--- src/rtl/mem_pkg.sv ---
// Shared definitions for the data-memory access stage: FSM state encoding,
// load/store direction codes and a small address helper.
package mem_pkg;

  // State encoding of the access FSM
  localparam logic [1:0] ST_IDLE = 2'd0;
  localparam logic [1:0] ST_REQ  = 2'd1;
  localparam logic [1:0] ST_DONE = 2'd2;

  // Direction of a RAM access (ram_rw_i / rw_q)
  localparam logic RW_LOAD  = 1'b0;
  localparam logic RW_STORE = 1'b1;

  typedef enum logic [1:0] {
    S_IDLE = ST_IDLE,
    S_REQ  = ST_REQ,
    S_DONE = ST_DONE
  } state_e;

  // Word accesses must have the two low address bits clear
  function automatic logic is_misaligned(input logic [1:0] addr_lsb);
    return (addr_lsb != 2'b00);
  endfunction

endpackage

--- src/rtl/mem_access_if.sv ---
// Request/acknowledge data bus between the memory access stage (master)
// and the data memory or interconnect (slave).
interface mem_access_if;

  logic        bus_req_o;
  logic        bus_we_o;
  logic [31:0] bus_addr_o;
  logic [31:0] bus_wdata_o;
  logic        bus_ack_i;
  logic        bus_err_i;
  logic [31:0] bus_rdata_i;

  modport master (
    output bus_req_o,
    output bus_we_o,
    output bus_addr_o,
    output bus_wdata_o,
    input  bus_ack_i,
    input  bus_err_i,
    input  bus_rdata_i
  );

  modport slave (
    input  bus_req_o,
    input  bus_we_o,
    input  bus_addr_o,
    input  bus_wdata_o,
    output bus_ack_i,
    output bus_err_i,
    output bus_rdata_i
  );

endinterface

--- src/rtl/mem_wdt.sv ---
// Bus-transaction watchdog: counts cycles while enabled and flags the last
// allowed cycle. TIMEOUT_CYC = 0 disables expiry altogether.
module mem_wdt #(
  parameter int unsigned TIMEOUT_CYC = 64,
  parameter int unsigned CNT_W       = 8
) (
  input  logic clk,
  input  logic rst,
  input  logic clr,
  input  logic en,
  output logic expire
);

  logic [CNT_W-1:0] cnt;

  // Cycle counter: cleared on reset or clr, advances while en is high
  always_ff @(posedge clk) begin
    if (rst) begin
      cnt <= {CNT_W{1'b0}};
    end else if (clr) begin
      cnt <= {CNT_W{1'b0}};
    end else if (en) begin
      cnt <= cnt + {{(CNT_W-1){1'b0}}, 1'b1};
    end else begin
      cnt <= cnt;
    end
  end

  generate
    if (TIMEOUT_CYC == 0) begin : g_wdt_off
      assign expire = 1'b0;
    end else begin : g_wdt_on
      localparam logic [CNT_W-1:0] LAST_CNT = CNT_W'(TIMEOUT_CYC - 1);
      assign expire = en & (cnt == LAST_CNT);
    end
  endgenerate

endmodule

--- src/rtl/mem_access.sv ---
// Data-memory access stage. Turns the execute stage's RAM request into one
// req/ack bus transaction, stalls the pipeline while it is outstanding and
// returns load data with its register write-back. Bus errors and watchdog
// timeouts are reported on err_o.
// Optional feature: define MEM_ALIGN_CHECK_EN to reject misaligned word
// addresses without touching the bus.
module mem_access
  import mem_pkg::*;
#(
  parameter int unsigned TIMEOUT_CYC = 64,
  parameter int unsigned CNT_W       = 8
) (
  input  logic        clk,
  input  logic        rst,
  input  logic        ram_en_i,
  input  logic        ram_rw_i,
  input  logic [31:0] ram_addr_i,
  input  logic [31:0] ram_data_i,
  input  logic [4:0]  rd_addr_i,
  input  logic        wen_i,
  output logic        stall_o,
  output logic        done_o,
  output logic        err_o,
  output logic        regs_wen_o,
  output logic [4:0]  regs_rd_o,
  output logic [31:0] regs_rd_data_o,
  mem_access_if.master bus
);

  state_e      state;
  state_e      state_nx;

  logic [31:0] addr_q;
  logic [31:0] data_q;
  logic        rw_q;
  logic [4:0]  rd_q;
  logic        wen_q;
  logic [31:0] rdata_q;
  logic        err_q;

  logic        misalign;
  logic        wdt_expire;

`ifdef MEM_ALIGN_CHECK_EN
  assign misalign = is_misaligned(ram_addr_i[1:0]);
`else
  assign misalign = 1'b0;
`endif

  // Watchdog restarts in every IDLE cycle and counts only REQ cycles
  mem_wdt #(
    .TIMEOUT_CYC (TIMEOUT_CYC),
    .CNT_W       (CNT_W)
  ) u_wdt (
    .clk    (clk),
    .rst    (rst),
    .clr    (state == S_IDLE),
    .en     (state == S_REQ),
    .expire (wdt_expire)
  );

  // FSM state register
  always_ff @(posedge clk) begin
    if (rst) begin
      state <= S_IDLE;
    end else begin
      state <= state_nx;
    end
  end

  // Next-state logic; an ack in the final watchdog cycle still completes normally
  always_comb begin
    state_nx = state;
    case (state)
      S_IDLE: begin
        if (ram_en_i) begin
          if (misalign) begin
            state_nx = S_DONE;
          end else begin
            state_nx = S_REQ;
          end
        end else begin
          state_nx = S_IDLE;
        end
      end
      S_REQ: begin
        if (bus.bus_ack_i) begin
          state_nx = S_DONE;
        end else if (wdt_expire) begin
          state_nx = S_DONE;
        end else begin
          state_nx = S_REQ;
        end
      end
      S_DONE: begin
        state_nx = S_IDLE;
      end
      default: begin
        state_nx = S_IDLE;
      end
    endcase
  end

  // Request capture in IDLE and response capture in REQ
  always_ff @(posedge clk) begin
    if (rst) begin
      addr_q  <= 32'h0000_0000;
      data_q  <= 32'h0000_0000;
      rw_q    <= RW_LOAD;
      rd_q    <= 5'd0;
      wen_q   <= 1'b0;
      rdata_q <= 32'h0000_0000;
      err_q   <= 1'b0;
    end else begin
      case (state)
        S_IDLE: begin
          if (ram_en_i) begin
            addr_q <= ram_addr_i;
            data_q <= ram_data_i;
            rw_q   <= ram_rw_i;
            rd_q   <= rd_addr_i;
            wen_q  <= wen_i;
            err_q  <= misalign;
          end
        end
        S_REQ: begin
          if (bus.bus_ack_i) begin
            err_q <= bus.bus_err_i;
            if (!bus.bus_err_i) begin
              rdata_q <= bus.bus_rdata_i;
            end
          end else if (wdt_expire) begin
            err_q <= 1'b1;
          end
        end
        default: begin
        end
      endcase
    end
  end

  // Output decode: everything idles at zero except in the state that owns it
  always_comb begin
    stall_o         = 1'b0;
    done_o          = 1'b0;
    err_o           = 1'b0;
    regs_wen_o      = 1'b0;
    regs_rd_o       = 5'd0;
    regs_rd_data_o  = 32'h0000_0000;
    bus.bus_req_o   = 1'b0;
    bus.bus_we_o    = 1'b0;
    bus.bus_addr_o  = 32'h0000_0000;
    bus.bus_wdata_o = 32'h0000_0000;
    case (state)
      S_IDLE: begin
        stall_o = ram_en_i;
      end
      S_REQ: begin
        stall_o         = 1'b1;
        bus.bus_req_o   = 1'b1;
        bus.bus_we_o    = rw_q;
        bus.bus_addr_o  = addr_q;
        bus.bus_wdata_o = data_q;
      end
      S_DONE: begin
        if (err_q) begin
          err_o = 1'b1;
        end else begin
          done_o = 1'b1;
          if (rw_q == RW_LOAD) begin
            regs_wen_o     = wen_q;
            regs_rd_o      = rd_q;
            regs_rd_data_o = rdata_q;
          end else begin
            regs_wen_o = 1'b0;
          end
        end
      end
      default: begin
      end
    endcase
  end

endmodule
--- src/flat_wrapper.sv ---
// flat-port wrapper written by rule: the top's interface ports become plain ports
module mem_access_flat import mem_pkg::*;
#(
  parameter int unsigned TIMEOUT_CYC = 64,
  parameter int unsigned CNT_W       = 8
)
  (clk, rst, ram_en_i, ram_rw_i, ram_addr_i, ram_data_i, rd_addr_i, wen_i, stall_o, done_o, err_o, regs_wen_o, regs_rd_o, regs_rd_data_o, bus_bus_req_o, bus_bus_we_o, bus_bus_addr_o, bus_bus_wdata_o, bus_bus_ack_i, bus_bus_err_i, bus_bus_rdata_i);
  mem_access_if bus_i ();
  input  logic clk;
  input  logic rst;
  input  logic ram_en_i;
  input  logic ram_rw_i;
  input  logic [31:0] ram_addr_i;
  input  logic [31:0] ram_data_i;
  input  logic [4:0] rd_addr_i;
  input  logic wen_i;
  output logic stall_o;
  output logic done_o;
  output logic err_o;
  output logic regs_wen_o;
  output logic [4:0] regs_rd_o;
  output logic [31:0] regs_rd_data_o;
  output wire logic [$bits(bus_i.bus_req_o)-1:0] bus_bus_req_o;
  output wire logic [$bits(bus_i.bus_we_o)-1:0] bus_bus_we_o;
  output wire logic [$bits(bus_i.bus_addr_o)-1:0] bus_bus_addr_o;
  output wire logic [$bits(bus_i.bus_wdata_o)-1:0] bus_bus_wdata_o;
  input wire logic [$bits(bus_i.bus_ack_i)-1:0] bus_bus_ack_i;
  input wire logic [$bits(bus_i.bus_err_i)-1:0] bus_bus_err_i;
  input wire logic [$bits(bus_i.bus_rdata_i)-1:0] bus_bus_rdata_i;
  assign bus_bus_req_o = bus_i.bus_req_o;
  assign bus_bus_we_o = bus_i.bus_we_o;
  assign bus_bus_addr_o = bus_i.bus_addr_o;
  assign bus_bus_wdata_o = bus_i.bus_wdata_o;
  assign bus_i.bus_ack_i = bus_bus_ack_i;
  assign bus_i.bus_err_i = bus_bus_err_i;
  assign bus_i.bus_rdata_i = bus_bus_rdata_i;
  mem_access #(.TIMEOUT_CYC(TIMEOUT_CYC), .CNT_W(CNT_W)) u_core (.clk(clk), .rst(rst), .ram_en_i(ram_en_i), .ram_rw_i(ram_rw_i), .ram_addr_i(ram_addr_i), .ram_data_i(ram_data_i), .rd_addr_i(rd_addr_i), .wen_i(wen_i), .stall_o(stall_o), .done_o(done_o), .err_o(err_o), .regs_wen_o(regs_wen_o), .regs_rd_o(regs_rd_o), .regs_rd_data_o(regs_rd_data_o), .bus(bus_i));
endmodule
--- config.mk ---
export PLATFORM = asap7
export DESIGN_NAME = mem_access_flat
export DESIGN_NICKNAME = d
export VERILOG_FILES = /design/src/rtl/mem_pkg.sv /design/src/rtl/mem_access_if.sv /design/src/rtl/mem_wdt.sv /design/src/rtl/mem_access.sv /design/src/flat_wrapper.sv
export SDC_FILE = /design/constraint.sdc
export NUM_CORES = 1
export LEC_CHECK = 0
export CAP_MARGIN = 20
export CORE_UTILIZATION = 63
export CORNER = BC
export DETAILED_ROUTE_END_ITERATION = 10
export DONT_BUFFER_PORTS = 1
export PLACE_DENSITY = 0.8
export SLEW_MARGIN = 30
export SYNTH_ARGS = -nofsm -noshare
export SYNTH_HDL_FRONTEND = slang
export SYNTH_HIERARCHICAL = 1
export SYNTH_MINIMUM_KEEP_SIZE = 0
export SYNTH_SLANG_ARGS = --single-unit
--- constraint.sdc ---
# times in ps, capacitances in fF
create_clock -name clk -period 310 [get_ports clk]
set_clock_uncertainty 10 [all_clocks]
set_input_delay 77.5 -clock clk [delete_from_list [all_inputs] [get_ports clk]]
set_output_delay 77.5 -clock clk [all_outputs]
set_load 1 [all_outputs]
==> flow_metrics.env, run 1 <==
export IMPL_status="completed"
export IMPL_ys_flop_type="DFFHQNx1"
export IMPL_syn_area_sq_um=74.30
export IMPL_m3_length_microns=579
export IMPL_drcViolationCount=0
export IMPL_ys_ff_latch=114
export IMPL_ios=215
export IMPL_wl_microns=1421
export IMPL_m2_length_microns=485
export IMPL_place_inst=561
export IMPL_gr_total_overflow=0
export IMPL_fin_hold_ws_ps=15.52
export IMPL_avgSynthCellArea_sq_um=0.1429
export IMPL_netlist_instances=520
export IMPL_dr_pass1_iters=5
export IMPL_drive_gt1_frac=0.3417
export IMPL_synth_common_cells="DFFHQNx1 (114), NAND2x1 (108), NOR2x1 (106), OA211x2 (106), BUFx6f (16)"
export IMPL_wl_m4_microns=206
export IMPL_pwr_share_clk=0.458
export IMPL_setup_viol=0
export IMPL_cts_tree="done"
export IMPL_first_iter_violations=175
export IMPL_yosysTopAreaCell="DFFHQNx1"
export IMPL_final_util=0.6890
export IMPL_synth_area_leaders="DFFHQNx1 (45%), OA211x2 (17%), NAND2x1 (13%)"
export IMPL_clockBufferDepth=2
export IMPL_worstPathCellList="AND3x4 -> NAND2x1 -> BUFx10 -> NOR2x1"
export IMPL_layout_nets=613
export IMPL_synth_nets=628
export IMPL_crit_type="flip-flop to output port"
export IMPL_timing_hold_violations_final=0
export IMPL_slew_headroom=0.6632
export IMPL_synth_top_area_frac=0.4474
export IMPL_layout_worst_path_cycle_share=0.9957
export IMPL_cp_start_kind="flip-flop"
export IMPL_wire_per_inst_microns=2.384
export IMPL_powerDensity_nw_per_um2=18750
export IMPL_p_int_mw=1.132
export IMPL_syn_to_final_growth_pct=5.455
export IMPL_rows=39
export IMPL_slew_violations=0
export IMPL_cap_violations=0
export IMPL_ys_seq_area_frac=0.4474
export IMPL_synthMostInstantiatedCell="DFFHQNx1"
export IMPL_comb_power_share=0.105
export IMPL_p_sw_frac=0.2291
export IMPL_die_x_microns=12.86
export IMPL_cts_sinks=114
export IMPL_root_buffer="BUFx4"
export IMPL_viasPerCell=7.619
export IMPL_gp_congestion=0.5665
export IMPL_rsz0062_at_grt="yes"
export IMPL_io_buffers=0
export IMPL_cp_arrival_ps=221
export IMPL_path_buf_inv=1
export IMPL_p_total_mw=1.469
export IMPL_ys_async_sr_fraction=0
export IMPL_power_leakage_nw=46.72
export IMPL_place_hpwl_microns=1004
export IMPL_core_sq_um=113.7
export IMPL_slowest_stage="DFFHQNx2"
export IMPL_cts_buffers=17
export IMPL_clock_latency_ps=60
export IMPL_ys_types=26
export IMPL_finalCriticalPeriod_ps=308.7
export IMPL_grt_pass1_wl_microns=2128
export IMPL_layoutNonFillerInstCount=596
export IMPL_grt_usage=0.1016
export IMPL_ant_nets=0
export IMPL_vdd_drop_max_mv=13.25
export IMPL_setup_tns_final_ps=0
export IMPL_cp_top_family="simple AND/OR/NAND/NOR gates"
export IMPL_tightest_slew_ps=107.8
export IMPL_post_route_cell_area_sq_um=78.35
export IMPL_cp_required_ps=223
export IMPL_die_height_microns=12.86
export IMPL_diodes=0
export IMPL_fmax_ghz=3.240
export IMPL_initial_utilization=0.6533
export IMPL_die_area_sq_um=165.4
export IMPL_clk_pin_slew_ps=11
export IMPL_hold_class="primary input to flip-flop"
export IMPL_postPlaceCellArea_sq_um=72.39
export IMPL_worst_path_max_fanout=38
export IMPL_cts_htree_levels=4
export IMPL_fin_ws_ps=1.325
export IMPL_vias=4541
export IMPL_cpPeakStageDelay_ps=53
export IMPL_switchingPower_uw=336.5
export IMPL_pwr_share_seq=0.438
export IMPL_grt_pass1_vias=4200
export IMPL_place_ws_ps=50.36
export IMPL_crit_path_end_kind="output port"
export IMPL_yosysWarnings=34
export IMPL_grt_max_degree=79
==> cells by family (layout without fill, tap and decap cells) <==
logic type | after synthesis | after routing | share of synthesized area
compound gates | 112 | 112 | 0.1760
xor+xnor | 4 | 4 | 0.008634
buf+inv | 54 | 52 | 0.08301
flops | 114 | 114 | 0.4474
simple gates | 236 | 236 | 0.2849
==> layer usage <==
layer | up-vias | share of wire | GRT usage
M4 | 141 | 0.14 | 0.06694
M7 | - | 0 | 0
M5 | 0 | 0.10 | 0.07310
M6 | 0 | 0 | 0
M3 | 382 | 0.41 | 0.1601
M1 | 1726 | - | -
M2 | 2292 | 0.34 | 0.2128
==> power by group through the flow <==
stage                     registers [mW]  clock network [mW]  logic [mW]
after global routing               0.644               0.697       0.161
after detailed placement           0.656                   0       0.150
after global placement             0.656                   0       0.148
after CTS                          0.643               0.679       0.151
after floorplan                    0.653                   0       0.160
final                              0.643               0.672       0.154
==> cell usage in the layout, fill, tap and decap left out, drive strengths merged <==
cell type	count
AND2	5
AND3	5
AOI211	1
BUF	44
DFFHQN	114
INV	8
NAND2	109
NOR2	106
OA21	3
OA211	106
OAI21	2
OR2	2
OR3	4
OR4	4
OR5	1
XOR2	4
==> cell type report <==
type	instances	area, sq um
timing repair buffer	12	1.852
inverter	8	0.4228
fill	562	35.37
tap	78	2.274
multi-input combinational	352	35.20
sequential	114	33.27
clock buffer	32	5.336
==> flip-flops by register name, summed over array words and instances (netlist names) <==
signal / count
u_core/rw_q: 1
u_core/addr_q: 32
u_core/data_q: 32
u_core/err_q: 1
u_core/wen_q: 1
u_core/u_wdt/cnt: 8
u_core/rdata_q: 32
u_core/rd_q: 5
u_core/state: 2
==> path summary, 6_finish.rpt <==
check        slack (ps)  cells after the start                   to           startpoint
max reg2reg          65                     10         u_core/err_q      u_core/state[0]
min                  16                      2      u_core/state[0]                  rst
min reg2reg          36                      2  u_core/u_wdt/cnt[2]  u_core/u_wdt/cnt[2]
max                   1                      4   regs_rd_data_o[10]      u_core/state[0]
==> timing repair <==
action,4_1_cts,5_1_grt
resized for setup,0,8
hold buffers,1,0
setup buffers,0,2
setup endpoints to repair,0,85
hold endpoints to repair,1,0
Note: power is estimated with default switching activity, not from simulation.
==> run 2, diff against run 1 <==
--- a/config.mk
+++ b/config.mk
@@ -6,7 +6,9 @@
 export NUM_CORES = 1
 export LEC_CHECK = 0
 export CAP_MARGIN = 20
-export CORE_UTILIZATION = 63
+export CELL_PAD_IN_SITES_DETAIL_PLACEMENT = 1
+export CELL_PAD_IN_SITES_GLOBAL_PLACEMENT = 1
+export CORE_UTILIZATION = 48
 export CORNER = BC
 export DETAILED_ROUTE_END_ITERATION = 10
 export DONT_BUFFER_PORTS = 1
==> flow_metrics.env, run 2 (synthesis gave the netlist of run 1 again) <==
export IMPL_cp_common_cell="NAND2x2"
export IMPL_setup_tns_final_ps=-26.00
export IMPL_place_hpwl_microns=1123
export IMPL_cts_htree_levels=4
export IMPL_hold_class="primary input to flip-flop"
export IMPL_m3_length_microns=688
export IMPL_core_sq_um=150.2
export IMPL_tightest_slew_ps=132.6
export IMPL_dr_pass1_iters=4
export IMPL_clockBufferDepth=2
export IMPL_timing_hold_violations_final=0
export IMPL_seqCellArea_sq_um=33.27
export IMPL_root_buffer="BUFx4"
export IMPL_vdd_drop_max_mv=6.327
export IMPL_fillers=913
export IMPL_powerDensity_nw_per_um2=19850
export IMPL_cp_start_kind="flip-flop"
export IMPL_layout_nets=611
export IMPL_wl_microns=1601
export IMPL_cpPeakStageDelay_ps=53
export IMPL_diodes=0
export IMPL_die_area_sq_um=208.5
export IMPL_fin_ws_ps=-4.106
export IMPL_drive_gt1_frac=0.3547
export IMPL_drcViolationCount=0
export IMPL_path_buf_inv=2
export IMPL_cp_top_family="flip-flops"
export IMPL_io_buffers=0
export IMPL_slowest_stage="DFFHQNx2"
export IMPL_viasPerCell=7.513
export IMPL_ios=215
export IMPL_cts_buffers=17
export IMPL_crit_path_end_kind="output port"
export IMPL_cp_required_ps=223
export IMPL_vias=4553
export IMPL_cp_arrival_ps=227
export IMPL_status="finished, violations left"
export IMPL_first_iter_violations=214
export IMPL_multi_input_area_sq_um=35.60
export IMPL_fmax_ghz=3.184
export IMPL_syn_to_final_growth_pct=7.064
export IMPL_wl_m4_microns=188
export IMPL_finalCriticalPeriod_ps=314.1
export IMPL_cts_sinks=114
export IMPL_power_leakage_nw=47.40
export IMPL_setup_viol=18
export IMPL_worstPathCellList="INVx2 -> NAND2x2 -> BUFx16f -> NAND2x2"
export IMPL_m2_length_microns=572
export IMPL_largestRegisters="u_core/addr_q: 32 flops, u_core/data_q: 32 flops, u_core/rdata_q: 32 flops"
export IMPL_violations="negative setup slack"
export IMPL_gp_congestion=0.5752
export IMPL_grt_max_degree=67
export IMPL_slew_headroom=0.5856
export IMPL_slew_violations=0
export IMPL_grt_pass1_wl_microns=2371
export IMPL_gr_total_overflow=0
export IMPL_ant_nets=0
export IMPL_crit_type="flip-flop to output port"
export IMPL_clk_pin_slew_ps=11
export IMPL_initial_utilization=0.4945
export IMPL_grt_usage=0.09016
export IMPL_grt_pass1_vias=4456
export IMPL_clock_latency_ps=60
export IMPL_die_height_microns=14.44
export IMPL_rows=45
export IMPL_final_util=0.5295
export IMPL_layout_worst_path_cycle_share=1.013
export IMPL_wire_per_inst_microns=2.642
export IMPL_final_cell_mix="DFFHQNx1 (112), NAND2x1 (106), OA211x2 (106)"
export IMPL_worst_path_max_fanout=66
export IMPL_cts_tree="done"
export IMPL_final_common_cell="DFFHQNx1"
export IMPL_rsz0062_at_grt="yes"
export IMPL_die_x_microns=14.44
export IMPL_cap_violations=0
==> run 2: final timing paths <==
kind,from,endpoint,slack [ps],cells past startpoint
max reg2reg,u_core/state[0],u_core/err_q,60,10
min reg2reg,u_core/u_wdt/cnt[2],u_core/u_wdt/cnt[2],35,2
min,rst,u_core/state[0],3,1
max,u_core/state[0],stall_o,-4,4
==> run 2: where the power goes <==
part / total [mW] / internal (mW) / switching (mW)
logic: 0.155 / 0.0726 / 0.0826
registers: 0.644 / 0.608 / 0.0365
clock network: 0.779 / 0.540 / 0.239
==> run 2: timing repair <==
action                     CTS  global route
hold buffers                 0             0
setup buffers                0             2
gates cloned                 0             0
setup endpoints to repair   66            47
pin swaps                    0             1
resized for setup            4            16
==> run 2: final cells by class <==
type	count	share of cell area
repair buffers	10	0.01760
flip-flops and latches	114	0.4183
inverters	8	0.005499
clock buffers	29	0.07533
clock inverters	3	0.002749
well taps	90	0.03299
multi-input cells	352	0.4476
==> run 2: layer usage <==
| metal | share of wire | GRT usage | vias up |
|---|---|---|---|
| M1 | - | - | 1722 |
| M7 | 0 | 0 | - |
| M4 | 0.12 | 0.05243 | 147 |
| M5 | 0.095 | 0.05992 | 0 |
| M2 | 0.36 | 0.1819 | 2358 |
| M6 | 0 | 0 | 0 |
| M3 | 0.43 | 0.1557 | 326 |
==> run 2: through the flow <==
stage / power (mW) / setup slack (ps) / cell area, sq um / hold slack (ps) / cells
CTS: 1.582 / 2.492 / 78.59 / 1.039 / 604
floorplan: 0.8133 / 64.56 / 74.30 / 33.19 / 520
global placement: 0.8025 / 52.15 / 72.24 / 34.61 / 572
finish: 1.579 / -4.106 / 79.55 / 3.025 / 606
detailed placement: 0.8057 / 45.62 / 72.24 / 34.90 / 572
global route: 1.614 / -1.601 / 79.55 / 0.02930 / 606
